==> src/rtl/dunit_imem_loader.sv <==
// dunit_imem_loader: debug-unit controller in front of the IF stage.
// Takes bytes from the UART receiver and packs them into little-endian
// 32-bit words, which it writes into instruction memory. It also starts
// the pipeline in free-run or single-step mode through the clock enable.
// Optional feature macro: DUNIT_CYCLE_CNT_EN adds a saturating counter of
// clock-enabled cycles on o_cycle_count. Without it, the output is tied to 0.
//
// Handshake: a byte transfers on a rising edge where i_rx_valid and
// o_rx_ready are both high. o_rx_ready is registered. It is high in IDLE,
// LOAD and DONE, and it is low while this block is in reset.
module dunit_imem_loader #(
    parameter int                NB_REG    = 32,
    parameter int                NB_WIDHT  = 9,
    parameter int                NB_BYTE   = 8,
    parameter logic [NB_REG-1:0] HALT_INST = 32'hFFFFFFFF
) (
    input  logic                i_clk,
    input  logic                i_reset,
    input  logic                i_rx_valid,
    input  logic [NB_BYTE-1:0]  i_rx_data,
    output logic                o_rx_ready,
    input  logic                i_halt_seen,
    output logic                o_dunit_clk_en,
    output logic                o_dunit_w_en,
    output logic [NB_WIDHT-1:0] o_dunit_addr,
    output logic [NB_REG-1:0]   o_dunit_data,
    output logic                o_loaded,
    output logic                o_load_err,
    output logic                o_halted,
    output logic [31:0]         o_cycle_count
);

    localparam int NB_CNT = $clog2(NB_REG / NB_BYTE);
    localparam logic [NB_CNT-1:0]   CNT_LAST  = NB_CNT'(NB_REG / NB_BYTE - 1);
    localparam logic [NB_WIDHT-1:0] ADDR_LAST = ~NB_WIDHT'(3);
    localparam logic [NB_BYTE-1:0]  CMD_LOAD  = NB_BYTE'(8'h4C);
    localparam logic [NB_BYTE-1:0]  CMD_RUN   = NB_BYTE'(8'h52);
    localparam logic [NB_BYTE-1:0]  CMD_STEP  = NB_BYTE'(8'h53);

    typedef enum logic [2:0] {
        ST_IDLE  = 3'd0,
        ST_LOAD  = 3'd1,
        ST_WRITE = 3'd2,
        ST_RUN   = 3'd3,
        ST_STEP  = 3'd4,
        ST_DONE  = 3'd5
    } state_t;

    state_t              state_q, state_d;
    logic [NB_WIDHT-1:0] addr_q, addr_d;
    logic [NB_CNT-1:0]   cnt_q, cnt_d;
    logic [NB_REG-1:0]   word_q, word_d;
    logic [NB_WIDHT-1:0] waddr_q, waddr_d;
    logic [NB_REG-1:0]   wdata_q, wdata_d;
    logic                loaded_q, loaded_d;
    logic                err_q, err_d;
    logic                halted_q, halted_d;
    logic                rx_ready_q, rx_ready_d;
    logic                accept;

    assign accept = i_rx_valid & rx_ready_q;

    // State and datapath registers; reset discards any partially built word.
    always_ff @(posedge i_clk or posedge i_reset) begin
        if (i_reset) begin
            state_q    <= ST_IDLE;
            addr_q     <= '0;
            cnt_q      <= '0;
            word_q     <= '0;
            waddr_q    <= '0;
            wdata_q    <= '0;
            loaded_q   <= 1'b0;
            err_q      <= 1'b0;
            halted_q   <= 1'b0;
            rx_ready_q <= 1'b0;
        end else begin
            state_q    <= state_d;
            addr_q     <= addr_d;
            cnt_q      <= cnt_d;
            word_q     <= word_d;
            waddr_q    <= waddr_d;
            wdata_q    <= wdata_d;
            loaded_q   <= loaded_d;
            err_q      <= err_d;
            halted_q   <= halted_d;
            rx_ready_q <= rx_ready_d;
        end
    end

    // Next-state logic: command decode, byte packing, write sequencing and run control.
    always_comb begin
        state_d  = state_q;
        addr_d   = addr_q;
        cnt_d    = cnt_q;
        word_d   = word_q;
        waddr_d  = waddr_q;
        wdata_d  = wdata_q;
        loaded_d = loaded_q;
        err_d    = err_q;
        halted_d = halted_q;

        case (state_q)
            ST_IDLE, ST_DONE: begin
                if (accept) begin
                    if (i_rx_data == CMD_LOAD) begin
                        state_d  = ST_LOAD;
                        addr_d   = '0;
                        cnt_d    = '0;
                        loaded_d = 1'b0;
                        err_d    = 1'b0;
                        halted_d = 1'b0;
                    end else if (i_rx_data == CMD_RUN && state_q == ST_IDLE) begin
                        state_d = ST_RUN;
                    end else if (i_rx_data == CMD_STEP && state_q == ST_IDLE) begin
                        state_d = ST_STEP;
                    end
                end
            end
            ST_LOAD: begin
                if (accept) begin
                    // Shift in from the top so the first byte ends up in bits [7:0].
                    word_d = {i_rx_data, word_q[NB_REG-1:NB_BYTE]};
                    if (cnt_q == CNT_LAST) begin
                        cnt_d   = '0;
                        waddr_d = addr_q;
                        wdata_d = word_d;
                        state_d = ST_WRITE;
                    end else begin
                        cnt_d = cnt_q + NB_CNT'(1);
                    end
                end
            end
            ST_WRITE: begin
                if (wdata_q == HALT_INST) begin
                    loaded_d = 1'b1;
                    state_d  = ST_IDLE;
                end else if (addr_q == ADDR_LAST) begin
                    err_d   = 1'b1;
                    state_d = ST_IDLE;
                end else begin
                    addr_d  = addr_q + NB_WIDHT'(4);
                    state_d = ST_LOAD;
                end
            end
            ST_RUN: begin
                if (i_halt_seen) begin
                    halted_d = 1'b1;
                    state_d  = ST_DONE;
                end
            end
            ST_STEP: begin
                if (i_halt_seen) begin
                    halted_d = 1'b1;
                    state_d  = ST_DONE;
                end else begin
                    state_d = ST_IDLE;
                end
            end
            default: state_d = ST_IDLE;
        endcase

        rx_ready_d = (state_d == ST_IDLE) || (state_d == ST_LOAD) || (state_d == ST_DONE);
    end

    assign o_rx_ready     = rx_ready_q;
    assign o_dunit_clk_en = (state_q == ST_RUN) || (state_q == ST_STEP);
    assign o_dunit_w_en   = (state_q == ST_WRITE);
    assign o_dunit_addr   = waddr_q;
    assign o_dunit_data   = wdata_q;
    assign o_loaded       = loaded_q;
    assign o_load_err     = err_q;
    assign o_halted       = halted_q;

`ifdef DUNIT_CYCLE_CNT_EN
    logic [31:0] cyc_q, cyc_d;
    logic        cmd_load;

    assign cmd_load = accept && (i_rx_data == CMD_LOAD) &&
                      ((state_q == ST_IDLE) || (state_q == ST_DONE));

    // Saturating count of clock-enabled cycles; a new load starts it from zero.
    always_comb begin
        cyc_d = cyc_q;
        if (cmd_load) begin
            cyc_d = '0;
        end else if (o_dunit_clk_en && (cyc_q != 32'hFFFFFFFF)) begin
            cyc_d = cyc_q + 32'd1;
        end
    end

    // Cycle counter register.
    always_ff @(posedge i_clk or posedge i_reset) begin
        if (i_reset) begin
            cyc_q <= '0;
        end else begin
            cyc_q <= cyc_d;
        end
    end

    assign o_cycle_count = cyc_q;
`else
    assign o_cycle_count = '0;
`endif

endmodule

==> config.mk <==
export PLATFORM = asap7
export DESIGN_NAME = dunit_imem_loader
export DESIGN_NICKNAME = d
export VERILOG_FILES = /design/src/rtl/dunit_imem_loader.sv
export SDC_FILE = /design/constraint.sdc
export NUM_CORES = 1
export LEC_CHECK = 0
export ABC_AREA = 1
export BUFFER_PORTS_ARGS = -buffer_cell BUFx3_ASAP7_75t_R
export CORE_AREA = 1.5 1.5 17.5 17.7
export CORNER = BC
export CTS_CLUSTER_SIZE = 25
export DETAILED_ROUTE_END_ITERATION = 6
export DIE_AREA = 0 0 19 19.2
export PLACE_DENSITY = 0.5
export SLEW_MARGIN = 20
export SYNTH_ARGS = -nofsm -noshare
export SYNTH_HDL_FRONTEND = slang
export SYNTH_SLANG_ARGS = --single-unit
==> constraint.sdc <==
# times in ps, capacitances in fF
create_clock -name i_clk -period 185 [get_ports i_clk]
set_input_delay 37 -clock i_clk [delete_from_list [all_inputs] [get_ports i_clk]]
set_output_delay 37 -clock i_clk [all_outputs]
set_load 1 [all_outputs]
==> asap7_excerpts/config.mk <==
# From asap7/config.mk (excerpt)
# A value set with ?= is a default, which the design's own settings replace.
export DONT_USE_CELLS          = *x1p*_ASAP7* *xp*_ASAP7*
export DONT_USE_CELLS          += SDF* ICG*
export IO_PLACER_H             ?= M4
export IO_PLACER_V             ?= M5
export PLACE_DENSITY ?= 0.60
export MIN_ROUTING_LAYER       ?= M2
export MIN_CLK_ROUTING_LAYER   ?= M4
export MAX_ROUTING_LAYER       ?= M7
==> asap7_excerpts/tech.lef <==
# From asap7/lef/asap7_tech_1x_201209.lef (excerpt)
LAYER M2
  TYPE ROUTING ;
  DIRECTION HORIZONTAL ;
  WIDTH 0.018 ;
  PITCH 0.045 0.036 ;
END M2
LAYER M3
  TYPE ROUTING ;
  DIRECTION VERTICAL ;
  PITCH 0.036 ;
  WIDTH 0.018 ;
END M3
LAYER M4
  TYPE ROUTING ;
  DIRECTION HORIZONTAL ;
  PITCH 0.048 ;
  WIDTH 0.024 ;
END M4
LAYER M5
  TYPE ROUTING ;
  DIRECTION VERTICAL ;
  PITCH 0.048 ;
  WIDTH 0.024 ;
END M5
LAYER M6
  TYPE ROUTING ;
  DIRECTION HORIZONTAL ;
  PITCH 0.064 ;
  WIDTH 0.032 ;
END M6
LAYER M7
  TYPE ROUTING ;
  DIRECTION VERTICAL ;
  PITCH 0.064 ;
  WIDTH 0.032 ;
  TYPE ROUTING ;
  DIRECTION VERTICAL ;
END M7
# From asap7/lef/asap7sc7p5t_28_R_1x_220121a.lef (excerpt)
SITE asap7sc7p5t
  CLASS CORE ;
  SIZE 0.054 BY 0.270 ;
END asap7sc7p5t
==> asap7_excerpts/setRC.tcl <==
# From asap7/setRC.tcl (excerpt)
# kohm/um and fF/um, for estimates until the routed wires are extracted.
set_layer_rc -layer M2 -resistance 4.62311E-02 -capacitance 1.84542E-01
set_layer_rc -layer M3 -resistance 3.63251E-02 -capacitance 1.53955E-01
set_layer_rc -layer M4 -resistance 2.03083E-02 -capacitance 1.89434E-01
set_layer_rc -layer M5 -resistance 1.93005E-02 -capacitance 1.71593E-01
set_layer_rc -layer M6 -resistance 1.18619E-02 -capacitance 1.76146E-01
set_layer_rc -layer M7 -resistance 1.25311E-02 -capacitance 1.47030E-01
set_wire_rc -signal -resistance 3.23151E-02 -capacitance 1.73323E-01
set_wire_rc -clock -resistance 5.13971E-02 -capacitance 1.44549E-01
==> asap7_excerpts/cells.lib <==
/* Excerpt of the cell library that the flow read, with its values unchanged. It holds, for a
   selection of cell families, the type with the most instances after synthesis of the first run. It
   also covers part of the worst setup path after layout of the first run. Delay tables are given
   for some arcs of that path. Of an arc's conditions, only those that set its delay on the path are
   kept. Further tables are examples, with their first few index points only. Units and nominal
   conditions, the same in each file, are given once. Everything else is left out. */
/* asap7/lib/NLDM/asap7sc7p5t_AO_RVT_FF_nldm_211120.lib.gz */
library (asap7sc7p5t_AO_RVT_FF_nldm_211120) {
  delay_model : table_lookup;
  capacitive_load_unit (1,ff);
  leakage_power_unit : "1pW";
  time_unit : "1ps";
  voltage_unit : "1V";
  input_threshold_pct_fall : 50;
  input_threshold_pct_rise : 50;
  nom_temperature : 0;
  nom_voltage : 0.77;
  output_threshold_pct_fall : 50;
  output_threshold_pct_rise : 50;
  slew_lower_threshold_pct_fall : 10;
  slew_lower_threshold_pct_rise : 10;
  slew_upper_threshold_pct_fall : 90;
  slew_upper_threshold_pct_rise : 90;
  operating_conditions (PVT_0P77V_0C) {
    process : 1;
    temperature : 0;
    voltage : 0.77;
  }
  lu_table_template (delay_template_7x7_x1) {
    variable_1 : input_net_transition;
    variable_2 : total_output_net_capacitance;
  }
  cell (AO21x2_ASAP7_75t_R) {
    area : 0.10206;
    pin (Y) {
      direction : output;
      function : "(A1 * A2) + (B)";
      timing () {
        related_pin : "B";
        timing_sense : positive_unate;
        timing_type : combinational;
        when : "(!A1 * A2)";
        cell_rise (delay_template_7x7_x1) {
          index_1 ("5, 10, 20, 40, 80, 160, 320");
          index_2 ("1.44, 2.88, 5.76, 11.52, 23.04, 46.08, 92.16");
          values ( \
            "11.8225, 14.0856, 18.1421, 25.875, 41.1293, 71.5359, 132.269", \
            "13.3961, 15.6574, 19.7166, 27.4601, 42.7185, 73.1292, 133.864", \
            "15.9764, 18.2653, 22.3374, 30.0745, 45.3483, 75.7634, 136.507", \
            "19.4953, 21.8314, 25.9568, 33.7272, 49.038, 79.4501, 140.198", \
            "23.9711, 26.4113, 30.6222, 38.3914, 53.7344, 84.267, 144.957", \
            "29.3924, 32.0813, 36.4641, 44.2767, 59.5077, 89.9553, 150.651", \
            "35.201, 38.3243, 43.0847, 51.0984, 66.3452, 96.8847, 157.531" \
          );
        }
      }
    }
    pin (A1) {
      direction : input;
      capacitance : 0.619635;
    }
    pin (A2) {
      direction : input;
      capacitance : 0.635558;
    }
    pin (B) {
      direction : input;
      capacitance : 0.635811;
    }
  }
}
/* asap7/lib/NLDM/asap7sc7p5t_INVBUF_RVT_FF_nldm_220122.lib.gz */
library (asap7sc7p5t_INVBUF_RVT_FF_nldm_211120) {
  cell (INVx1_ASAP7_75t_R) {
    area : 0.04374;
    leakage_power () {
      value : 32.6162;
    }
    pin (Y) {
      direction : output;
      function : "!A";
    }
    pin (A) {
      direction : input;
      capacitance : 0.683716;
    }
  }
}
/* asap7/lib/NLDM/asap7sc7p5t_SIMPLE_RVT_FF_nldm_211120.lib.gz */
library (asap7sc7p5t_SIMPLE_RVT_FF_nldm_250407) {
  lu_table_template (delay_template_7x7) {
    variable_1 : input_net_transition;
    variable_2 : total_output_net_capacitance;
  }
  power_lut_template (power_template_7x7) {
    variable_1 : input_transition_time;
    variable_2 : total_output_net_capacitance;
  }
  cell (AND3x1_ASAP7_75t_R) {
    area : 0.08748;
    pin (Y) {
      direction : output;
      function : "(A * B * C)";
      timing () {
        related_pin : "A";
        timing_sense : positive_unate;
        timing_type : combinational;
        cell_rise (delay_template_7x7) {
          index_1 ("5, 10, 20, 40, 80, 160, 320");
          index_2 ("0.72, 1.44, 2.88, 5.76, 11.52, 23.04, 46.08");
          values ( \
            "16.0344, 18.6404, 23.0903, 31.0843, 46.3355, 76.5464, 136.823", \
            "17.3127, 19.9042, 24.3472, 32.3537, 47.6155, 77.8285, 138.107", \
            "19.8466, 22.4517, 26.9087, 34.9106, 50.1874, 80.3965, 140.697", \
            "23.2598, 25.891, 30.4629, 38.6268, 53.9673, 84.1819, 144.492", \
            "28.0943, 30.7526, 35.2763, 43.4149, 58.9087, 89.3045, 149.595", \
            "34.8629, 37.6854, 42.2992, 50.426, 65.7889, 96.2693, 156.899", \
            "44.3464, 47.5245, 52.4611, 60.7998, 76.2058, 106.644, 167.15" \
          );
        }
      }
    }
    pin (A) {
      direction : input;
      capacitance : 0.653322;
    }
    pin (B) {
      direction : input;
      capacitance : 0.612447;
    }
    pin (C) {
      direction : input;
      capacitance : 0.645417;
    }
  }
  cell (NOR2x1_ASAP7_75t_R) {
    area : 0.08748;
    cell_leakage_power : 45.8729;
    leakage_power () {
      value : 45.8729;
    }
    pin (Y) {
      direction : output;
      function : "(!A * !B)";
      internal_power () {
        related_pin : "B";
        rise_power (power_template_7x7) {
          index_1 ("5, 10");
          index_2 ("0.72, 1.44");
          values ( \
            "0.582777, 0.596245", \
            "0.567803, 0.578972" \
          );
        }
      }
    }
    pin (A) {
      direction : input;
      capacitance : 1.08944;
    }
    pin (B) {
      direction : input;
      capacitance : 1.10419;
    }
  }
}
/* asap7/lib/NLDM/asap7sc7p5t_SEQ_RVT_FF_nldm_220123.lib */
library (asap7sc7p5t_SEQ_RVT_FF_nldm_220123) {
  power_lut_template (passive_power_template_7x1) {
    variable_1 : input_transition_time;
  }
  cell (DFFASRHQNx1_ASAP7_75t_R) {
    area : 0.37908;
    leakage_power () {
      value : 190.671;
    }
    pin (QN) {
      direction : output;
      function : "IQN";
    }
    pin (CLK) {
      direction : input;
      capacitance : 0.503152;
      internal_power () {
        when : "(!D * !RESETN * !SETN * !QN)";
        rise_power (passive_power_template_7x1) {
          index_1 ("5, 10, 20");
          values ( \
            "0.3345, 0.32966, 0.324972" \
          );
        }
      }
    }
    pin (D) {
      direction : input;
      capacitance : 0.623429;
    }
    pin (RESETN) {
      direction : input;
      capacitance : 0.802909;
    }
    pin (SETN) {
      direction : input;
      capacitance : 1.16446;
    }
    ff (IQN,IQNN) {
      clear : "!SETN";
      clocked_on : "CLK";
      next_state : "!D";
      preset : "!RESETN";
    }
  }
}
-- Use of the excerpt's cells after synthesis of the first run
- instances and area (library cell ; number ; area (µm²)):
    INVx1 ; 80 ; 3.499
    DFFASRHQNx1 ; 79 ; 29.947
    NOR2x1 ; 77 ; 6.736
    AND3x1 ; 28 ; 2.449
    AO21x2 ; 13 ; 1.327
    other types (24) ; 195 ; 18.575
    all cells ; 472 ; 62.534

-- Cell delays on the worst setup path of the routed design of the first run
Loads are pin plus wire capacitance. Wire resistance can move a delay away from a plain table lookup.
- path type: register to output
- launch clock arrival: 46.6 ps
- arcs (library cell ; pins ; edges ; input wire delay (ps) ; input transition (ps) ; load capacitance (fF) ; arc delay (ps)):
    DFFASRHQNx1 ; CLK to QN ; rise to fall ; 0.0 ; 16.8 ; 3.42 ; 51.8
    INVx2 ; A to Y ; fall to rise ; 0.3 ; 30.3 ; 2.18 ; 11.4
    BUFx6f ; A to Y ; rise to rise ; 0.2 ; 13.9 ; 1.84 ; 13.1
    AND3x1 ; A to Y ; rise to rise ; 0.2 ; 5.3 ; 1.03 ; 17.2
    AO21x2 ; B to Y ; rise to rise ; 0.2 ; 10.9 ; 2.11 ; 14.5
    BUFx3 ; A to Y ; rise to rise ; 0.4 ; 10.8 ; 1.19 ; 13.0
- arrival: 169.0 ps
- data required time: 148.0 ps
- slack: -21.0 ps

==> results of run 1 <==
[cell families (layout without fill, tap and decap cells)]
| family | after synthesis | in the layout | share of synthesized area, % |
|---|---|---|---|
| buffers and inverters | 137 | 203 | 13.3 |
| and+or+nand+nor | 166 | 167 | 25.3 |
| DFF | 79 | 79 | 47.9 |
| other | 2 | 113 | 0.140 |
| AOI/OAI and AO/OA | 88 | 88 | 13.5 |
[state kept, by name (all words and copies together), names as in the netlist, 2 cells and up]
register	flops
o_dunit_data	32
word_q	24
addr_q	7
o_dunit_addr	7
state_q	3
cnt_q	2
[layout make-up]
cell class,instances,area share (%)
flip-flops and latches,79,38.2
multi-input cells,255,31.3
repair buffers,101,12.6
tie cells,113,6.31
inverters,87,5.08
well taps,118,4.39
clock buffers,13,1.94
clock inverters,2,0.223
[metrics by stage]
stage	power (mW)	util [%]	hold slack (ps)	area, um2
finish	3.04	30.8	5.20	78.4
global route	3.18	30.8	2.76	78.4
CTS	2.96	30.1	6.48	76.8
detailed placement	2.48	29.1	45.9	74.1
global placement	2.47	29.1	44.3	74.1
floorplan	2.14	-	42.7	67.5
[worst max-delay path, delay by kind of cell (launching register included)]
kind | cells | cell delay (ps)
AOI/OAI and AO/OA | 1 | 15
buffers and inverters | 3 | 38
DFF | 1 | 52
and+or+nand+nor | 1 | 17
[layout by cell type, fill, tap and decap left out, types with 7 or more instances in the layout]
cell,synthesis,final
DFFASRHQNx1,79,79
TIEHIx1,1,79
AND3x1,28,27
TIELOx1,1,34
BUFx3,8,84
AO21x2,13,14
NAND2x1,35,35
NOR2x2,5,7
NOR2x1,77,75
NAND2x2,6,7
BUFx4,0,9
BUFx6f,0,13
OAI21x1,11,11
INVx1,80,79
AO21x1,55,54
[metal layers]
metal / vias up / GRT usage (%) / share of wire, %
M5: 0 / 1.56 / 3.6
M3: 185 / 8.76 / 47
M2: 2316 / 9.98 / 42
M6: 0 / 0 / 0
M4: 58 / 1.79 / 7.5
M7: - / 0 / 0
M1: 1647 / - / -
[cells in the mapped netlist, types with 2 or more instances]
library cell and n:
BUFx3 8, AO21x1 55, NAND3x1 3, AO21x2 13, AND2x2 5, NAND2x1 35
NOR2x2 5, INVx3 2, NAND2x2 6, NOR2x1 77, INVx1 80, OR5x1 2
INVx2 4, OAI21x1 11, DFFASRHQNx1 79, OA21x2 5, BUFx2 39, AND3x1 28
AOI21x1 3, BUFx12f 3
[repair_timing]
action | 4_1_cts | 5_1_grt
resized for setup | 5 | 27
endpoints found under the setup margin | 7 | 69
endpoints found under the hold margin | 0 | 0
setup buffers | 9 | 3
pin swaps | 2 | 2
gates cloned | 0 | 6
hold buffers | 0 | 0
[worst max-delay path by stage]
stage	startpoint	endpoint	slack (ps)	cells after the start
floorplan	addr_q[2]$_DFFE_PP0P_	addr_q[6]$_DFFE_PP0P_	-6	8
global placement	i_rx_data[7]	addr_q[6]$_DFFE_PP0P_	4	10
detailed placement	addr_q[3]$_DFFE_PP0P_	addr_q[3]$_DFFE_PP0P_	0.9	8
CTS	state_q[2]$_DFF_PP0_	o_dunit_clk_en	-22	5
global route	state_q[2]$_DFF_PP0_	o_dunit_clk_en	-27	5
finish	state_q[2]$_DFF_PP0_	o_dunit_clk_en	-21	5
[power by group through the flow]
stage	logic, mW	registers (mW)	clock network [mW]
floorplan	1.06	1.08	0
global placement	1.38	1.09	0
detailed placement	1.39	1.09	0
CTS	1.46	1.07	0.433
global route	1.64	1.08	0.454
finish	1.55	1.07	0.424
==> results.toml, run 1 <==
[status]
status = "finished, violations left"
violations = "negative setup slack"

[floorplanning]
die_x_um = 19
die_y_um = 19.2
rows = 59
io_pins = 91
die_area_um2 = 365
initial_core_util_pct = 24.6
design.core.area_um2 = 255

[clock_tree]
clk_latency_ps = 48
clockRootBuffer = "BUFx4"
cts_made_buffers = 9
cts_max_path_buffers = 2
clkSlewWorstSetupHoldPaths_ps = 18
cts_tree = "done"
htree_levels = 3
cts_sinks = 79

[yosys]
seq_area_frac_synth_pct = 47.9
yosys.area.top_type = "DFFASRHQNx1"
syn_inst = 472
async_flop_share_pct = 100
avgSynthCellArea_um2 = 0.132
synth-seq-cells = 79
synth_top_area_share_pct = 47.9
synthFlopType = "DFFASRHQNx1"
syn-cell-area_um2 = 62.5
synth.distinct_cells = 29
synthTopCellsByArea = "DFFASRHQNx1 48%, NOR2x1 11%, AO21x1 7.7%"
ys_warn_count = 1

[sta]
fin_ws_ps = -21.0
hold_viol_final = 0
max_slew_margin_pct = 72.4
final-setup-viol-count = 38
min_period_ps = 206
tightest_slew_ps = 88.5
grt_setup_unrepaired = "true"
finalSetupTns_ps = -159
slew_viol_final = 0
timing.final.crit_share_pct = 111
skew_ps = 3.47
fmax_mhz = 4850

[power]
power_switching_mw = 1.18
p_leak_nw = 38.3
pwr-share-clk_pct = 14.0
power_density_mw_per_mm2 = 38800
combPwrFrac_pct = 50.9
power_frac_seq_pct = 35.1
vdd_drop_max_mv = 8.30
p_int_mw = 1.86
switching_share_pct = 38.9

[setup_path]
rr_worst_depth = 11
cp.required_ps = 148
slowest_delay_ps = 52
path_max_fanout = 3
critical_path_class = "flop to output pin"
reg2reg_to = "cnt_q[1]$_DFFE_PP0P_"
cp-start-kind = "flop"
rrSetupSlack_ps = -16
crit_arrival_ps = 169
r2r_start = "state_q[2]$_DFF_PP0_"
end_kind = "output pin"
cp_slowest_cell = "DFFASRHQNx1"
crit_chain = "INVx2 -> BUFx6f -> AND3x1 -> AO21x2 -> BUFx3"

[placed_design]
post-place-ws_ps = 0.888
dp_hpwl_um = 1040
dp_cells = 735
port_buffers = 56
place.gp.congestion = 0.531

[detailed_routing]
m2Wirelength_um = 575
dr.pass1.iters = 2
final_antenna_net_count = 0
wl_per_cell_um = 1.79
routed_via_density = 5.48
drc = 0
drt-initial-drc-count = 51
wl_m3_um = 644
num_vias = 4206
dr_wl_m4_um = 103
wl_um = 1370

[final_layout]
syn2layout_area_growth_pct = 25.3
diodes = 0
final_layout_size_suffix_gt1_share_pct = 25.4
num-nets-final = 658
n_fill_cell = 1253
regArea_um2 = 29.9
fin_cells = 768
multi_input_comb_area_um2 = 24.5

[worst_hold_path]
min_path_type = "input port to async pin"

[global_route]
grt_pass1_wl_um = 2110
grt_overflow = 0
grt_pass1_vias = 4066
grt_max_degree = 53
grt_usage_pct = 4.50

[run]
maxCapViolations = 0
Note: power is estimated with default switching activity, not from simulation.
==> run 2: changes to the inputs <==
--- a/config.mk
+++ b/config.mk
@@ -7,12 +7,12 @@
 export LEC_CHECK = 0
 export ABC_AREA = 1
 export BUFFER_PORTS_ARGS = -buffer_cell BUFx3_ASAP7_75t_R
-export CORE_AREA = 1.5 1.5 17.5 17.7
+export CORE_AREA = 1.5 1.5 13.4 13.6
 export CORNER = BC
 export CTS_CLUSTER_SIZE = 25
 export DETAILED_ROUTE_END_ITERATION = 6
-export DIE_AREA = 0 0 19 19.2
-export PLACE_DENSITY = 0.5
+export DIE_AREA = 0 0 14.9 15.1
+export PLACE_DENSITY = 0.75
 export SLEW_MARGIN = 20
 export SYNTH_ARGS = -nofsm -noshare
 export SYNTH_HDL_FRONTEND = slang
==> results.toml, run 2 (synthesis results as in run 1) <==
[sta]
timing.final.crit_share_pct = 110
fin_ws_ps = -17.8
hold_viol_final = 0
skew_ps = 2.76
fmax_mhz = 4930
finalSetupTns_ps = -34.4
slew_viol_final = 0
grt_setup_unrepaired = "true"
timing.hold.ws_ps = 6.41
tightest_slew_ps = 70.7
min_period_ps = 203
max_slew_margin_pct = 77.9
final-setup-viol-count = 3

[detailed_routing]
dr.pass1.iters = 3
dr_wl_m4_um = 112
routed.top_layer = "M5"
drt-initial-drc-count = 118
wl_um = 1230
drc = 0
wl_m3_um = 619
m2Wirelength_um = 454
num_vias = 4282
routed_via_density = 5.77
final_antenna_net_count = 0
wl_per_cell_um = 1.65

[setup_path]
slowest_delay_ps = 53
critical_path_class = "flop to output pin"
worstPathBufferInverterCount = 3
path_max_fanout = 3
cp_top_family = "flip-flops"
end_kind = "output pin"
critPathMostFrequentCell = "BUFx6f"
crit_arrival_ps = 166
crit_chain = "BUFx3 -> NAND2x2 -> NOR2x2 -> BUFx6f -> BUFx6f"
cp.required_ps = 148
cp_slowest_cell = "DFFASRHQNx1"
cp-start-kind = "flop"

[clock_tree]
clkSlewWorstSetupHoldPaths_ps = 19
cts_max_path_buffers = 2
cts_tree = "done"
cts_made_buffers = 9
htree_levels = 3
clockRootBuffer = "BUFx4"
cts_sinks = 79
clk_latency_ps = 47

[final_layout]
num-nets-final = 661
largest_reg_flops = 32
final_common_cell = "BUFx3"
syn2layout_area_growth_pct = 25.6
final_layout_size_suffix_gt1_share_pct = 27.7
final_cell_mix = "89 x BUFx3, 79 x DFFASRHQNx1, 79 x TIEHIx1, 77 x INVx1, 65 x NOR2x1"
finish.utilization_pct = 55.7
diodes = 0
n_fill_cell = 746
fin_cells = 742
fin_area_um2 = 78.6

[run]
maxCapViolations = 0

[power]
power_density_mw_per_mm2 = 38200
p_total_mw = 3.01
p_leak_nw = 39.8
vdd_drop_max_mv = 9.75

[floorplanning]
die_y_um = 15.1
rows = 44
io_pins = 91
die_area_um2 = 225
die_x_um = 14.9
design.core.area_um2 = 141
initial_core_util_pct = 44.3

[global_route]
grt_max_degree = 40
grt_pass1_wl_um = 1930
grt_overflow = 0
grt_usage_pct = 6.60
grt_pass1_vias = 3962

[placed_design]
port_buffers = 56
postPlaceCellArea_um2 = 73.0
post-place-ws_ps = -4.83
place.gp.congestion = 0.538
dp_cells = 701
dp_hpwl_um = 935

[status]
violations = "negative setup slack"
status = "finished, violations left"

[worst_hold_path]
min_path_type = "input port to async pin"
[run 2: cell types whose count changed in the layout (fill, tap and decap cells not counted), moves of 3 or more]
cell    change
NOR2x2     +10
INVx3       +3
BUFx3       +5
NOR2x1     -10
[run 2: repair_timing]
item / in CTS / in global routing
endpoints found under the hold margin: 10 / 0
gates resized for setup: 10 / 27
pin swaps: 7 / 11
cloned: 1 / 2
setup buffers: 13 / 10
setup endpoints to repair: 62 / 55
hold buffers: 1 / 0
[run 2: report_power, final]
part | internal [mW] | switching, mW | leakage, nW
registers | 0.892 | 0.187 | 8.65
logic | 0.750 | 0.782 | 30.0
clock network | 0.163 | 0.232 | 1.16
[run 2: path summary, 6_finish.rpt]
check	start	to	slack, ps	depth (start not counted)
worst max register to register	o_rx_ready$_DFF_PP0_	o_dunit_data[10]$_DFFE_PP0P_	-0.9	9
min in group i_clk	i_halt_seen	state_q[2]$_DFF_PP0_	7	3
worst min-delay path	i_reset	o_dunit_addr[3]$_DFFE_PP0P_	6	3
max in group asynchronous	i_reset	word_q[28]$_DFFE_PP0P_	116	4
worst min register to register	cnt_q[1]$_DFFE_PP0P_	cnt_q[1]$_DFFE_PP0P_	47	1
worst max-delay path	state_q[2]$_DFF_PP0_	o_dunit_w_en	-18	5
[run 2: area by class of cell]
cell class	instances	area (um2)	area share, %
tie cells	113	4.94	6.29
flip-flops and latches	79	29.9	38.1
clock inverters	5	0.394	0.501
clock buffers	11	1.17	1.48
repair buffers	105	10.4	13.2
inverters	87	4.04	5.14
multi-input cells	254	25.2	32.0
well taps	88	2.57	3.27
[run 2: layer usage]
metal	up-vias	GRT usage [%]
M1	1652	-
M6	0	0
M7	-	0
M2	2323	14.3
M5	0	2.57
M3	254	13.3
M4	53	2.02
[run 2: worst min-delay path, delay by kind of cell]
kind	cells	cell delay [ps]
buffers and inverters	3	39
==> run 3: changes to the inputs <==
==> constraint.sdc (replaced) <==
# times in ps, capacitances in fF
create_clock -name i_clk -period 175 [get_ports i_clk]
set_input_delay 35 -clock i_clk [delete_from_list [all_inputs] [get_ports i_clk]]
set_output_delay 35 -clock i_clk [all_outputs]
set_load 1 [all_outputs]
==> results.toml, run 3 (synthesis results as in run 1) <==
[status]
status = "finished, violations left"
violations = "negative setup slack"

[detailed_routing]
wl_per_cell_um = 1.69
drc = 0
wl_um = 1270
dr_wl_m4_um = 102
m2Wirelength_um = 485
drt-initial-drc-count = 86
routed_via_density = 5.83
wl_m3_um = 646
final_antenna_net_count = 0
dr.pass1.iters = 2
num_vias = 4372

[sta]
hold_viol_final = 0
skew_ps = 3.97
final-setup-viol-count = 58
min_period_ps = 201
timing.hold.ws_ps = 5.05
fin_ws_ps = -26.1
max_slew_margin_pct = 82.1
fmax_mhz = 4970
tightest_slew_ps = 57.2
timing.final.crit_share_pct = 115
grt_setup_unrepaired = "true"
slew_viol_final = 0
finalSetupTns_ps = -882

[placed_design]
dp_hpwl_um = 956
port_buffers = 56
place.gp.congestion = 0.531
postPlaceCellArea_um2 = 74.0
dp_cells = 711
post-place-ws_ps = -9.19

[final_layout]
final_cell_mix = "89 x BUFx3, 79 x INVx1, 79 x DFFASRHQNx1, 79 x TIEHIx1, 76 x NOR2x1"
final_layout_size_suffix_gt1_share_pct = 26.3
diodes = 0
fin_area_um2 = 78.9
syn2layout_area_growth_pct = 26.2
finish.utilization_pct = 55.9
largest_reg_flops = 32
fin_cells = 750
num-nets-final = 669
final_common_cell = "BUFx3"

[worst_hold_path]
hold_start = "i_halt_seen"
hold_depth = 3
worstHoldEndpoint = "state_q[2]$_DFF_PP0_"
min_path_type = "input port to flop"

[power]
combPwrFrac_pct = 50.6
p_leak_nw = 40.7
p_int_mw = 2.01
power_density_mw_per_mm2 = 41500
vdd_drop_max_mv = 9.97
p_total_mw = 3.28
power_switching_mw = 1.26
power_frac_seq_pct = 34.5
switching_share_pct = 38.6
pwr-share-clk_pct = 14.9

[global_route]
grt_overflow = 0
grt_usage_pct = 6.98
grt_pass1_vias = 4161
grt_pass1_wl_um = 2040
grt_max_degree = 39

[floorplanning]
die_y_um = 15.1
initial_core_util_pct = 44.3
rows = 44
design.core.area_um2 = 141
die_x_um = 14.9
die_area_um2 = 225
io_pins = 91

[clock_tree]
cts_made_buffers = 9
cts_sinks = 79
clk_latency_ps = 48
clockRootBuffer = "BUFx4"
htree_levels = 3
cts_tree = "done"
clkSlewWorstSetupHoldPaths_ps = 18
cts_max_path_buffers = 2

[setup_path]
cp_top_family = "flip-flops"
crit_arrival_ps = 166
end_kind = "output pin"
rr_worst_depth = 8
critical_path_class = "flop to output pin"
cp.required_ps = 140
r2r_start = "state_q[2]$_DFF_PP0_"
crit_chain = "INVx2 -> BUFx6f -> AND3x1 -> AO21x1 -> BUFx3"
cp-start-kind = "flop"
slowest_delay_ps = 49
path_max_fanout = 2
rrSetupSlack_ps = -21
cp_slowest_cell = "DFFASRHQNx1"
reg2reg_to = "o_dunit_data[15]$_DFFE_PP0P_"
worstPathBufferInverterCount = 3

[run]
maxCapViolations = 0
## run 3: what timing repair did
item	4_1_cts	5_1_grt
gates cloned	5	3
pin swaps	22	7
endpoints found under the setup margin	30	73
setup buffers	10	5
hold buffers	1	0
hold endpoints to repair	12	0
resized for setup	17	8
## run 3: worst max-delay path by stage
stage	start	end	slack, ps	depth (start not counted)
after detailed placement	addr_q[3]$_DFFE_PP0P_	addr_q[7]$_DFFE_PP0P_	-9	8
final	state_q[2]$_DFF_PP0_	o_dunit_clk_en	-26	5
after CTS	state_q[2]$_DFF_PP0_	o_dunit_clk_en	-24	5
after global placement	addr_q[3]$_DFFE_PP0P_	addr_q[6]$_DFFE_PP0P_	-4	8
after global routing	state_q[2]$_DFF_PP0_	o_dunit_clk_en	-32	5
after floorplan	addr_q[2]$_DFFE_PP0P_	addr_q[6]$_DFFE_PP0P_	-16	8
## run 3: power groups by stage
stage	registers [mW]	logic (mW)	clock network, mW
after floorplan	1.14	1.14	0
after global placement	1.15	1.46	0
after detailed placement	1.15	1.47	0
after CTS	1.13	1.60	0.492
after global routing	1.14	1.74	0.514
final	1.13	1.66	0.488
## run 3: final cells by class
class | count | area, um2
Clock buffer | 13 | 1.63
Clock inverter | 3 | 0.262
Fill cell | 764 | 62.2
Inverter | 87 | 4.02
Multi-Input combinational cell | 255 | 24.4
Sequential cell | 79 | 29.9
Tap cell | 88 | 2.57
Tie cell | 113 | 4.94
Timing Repair Buffer | 112 | 11.2
## run 3: per-layer routing
metal	vias up	global-route usage [%]	part of all wire, %
M6	0	0	0
M7	-	0	0
M3	267	14.6	51
M2	2376	15.1	38
M4	59	2.26	8.0
M1	1670	-	-
M5	0	1.86	2.8
## run 3: worst register-to-register path, stage by stage, from the launching register on
cell         delay [ps]
DFFASRHQNx1          48
BUFx3                19
BUFx6f               12
AND3x2               30
NAND2x2              16
BUFx6f               20
BUFx6f               17
NOR2x1                8
AO21x1               12
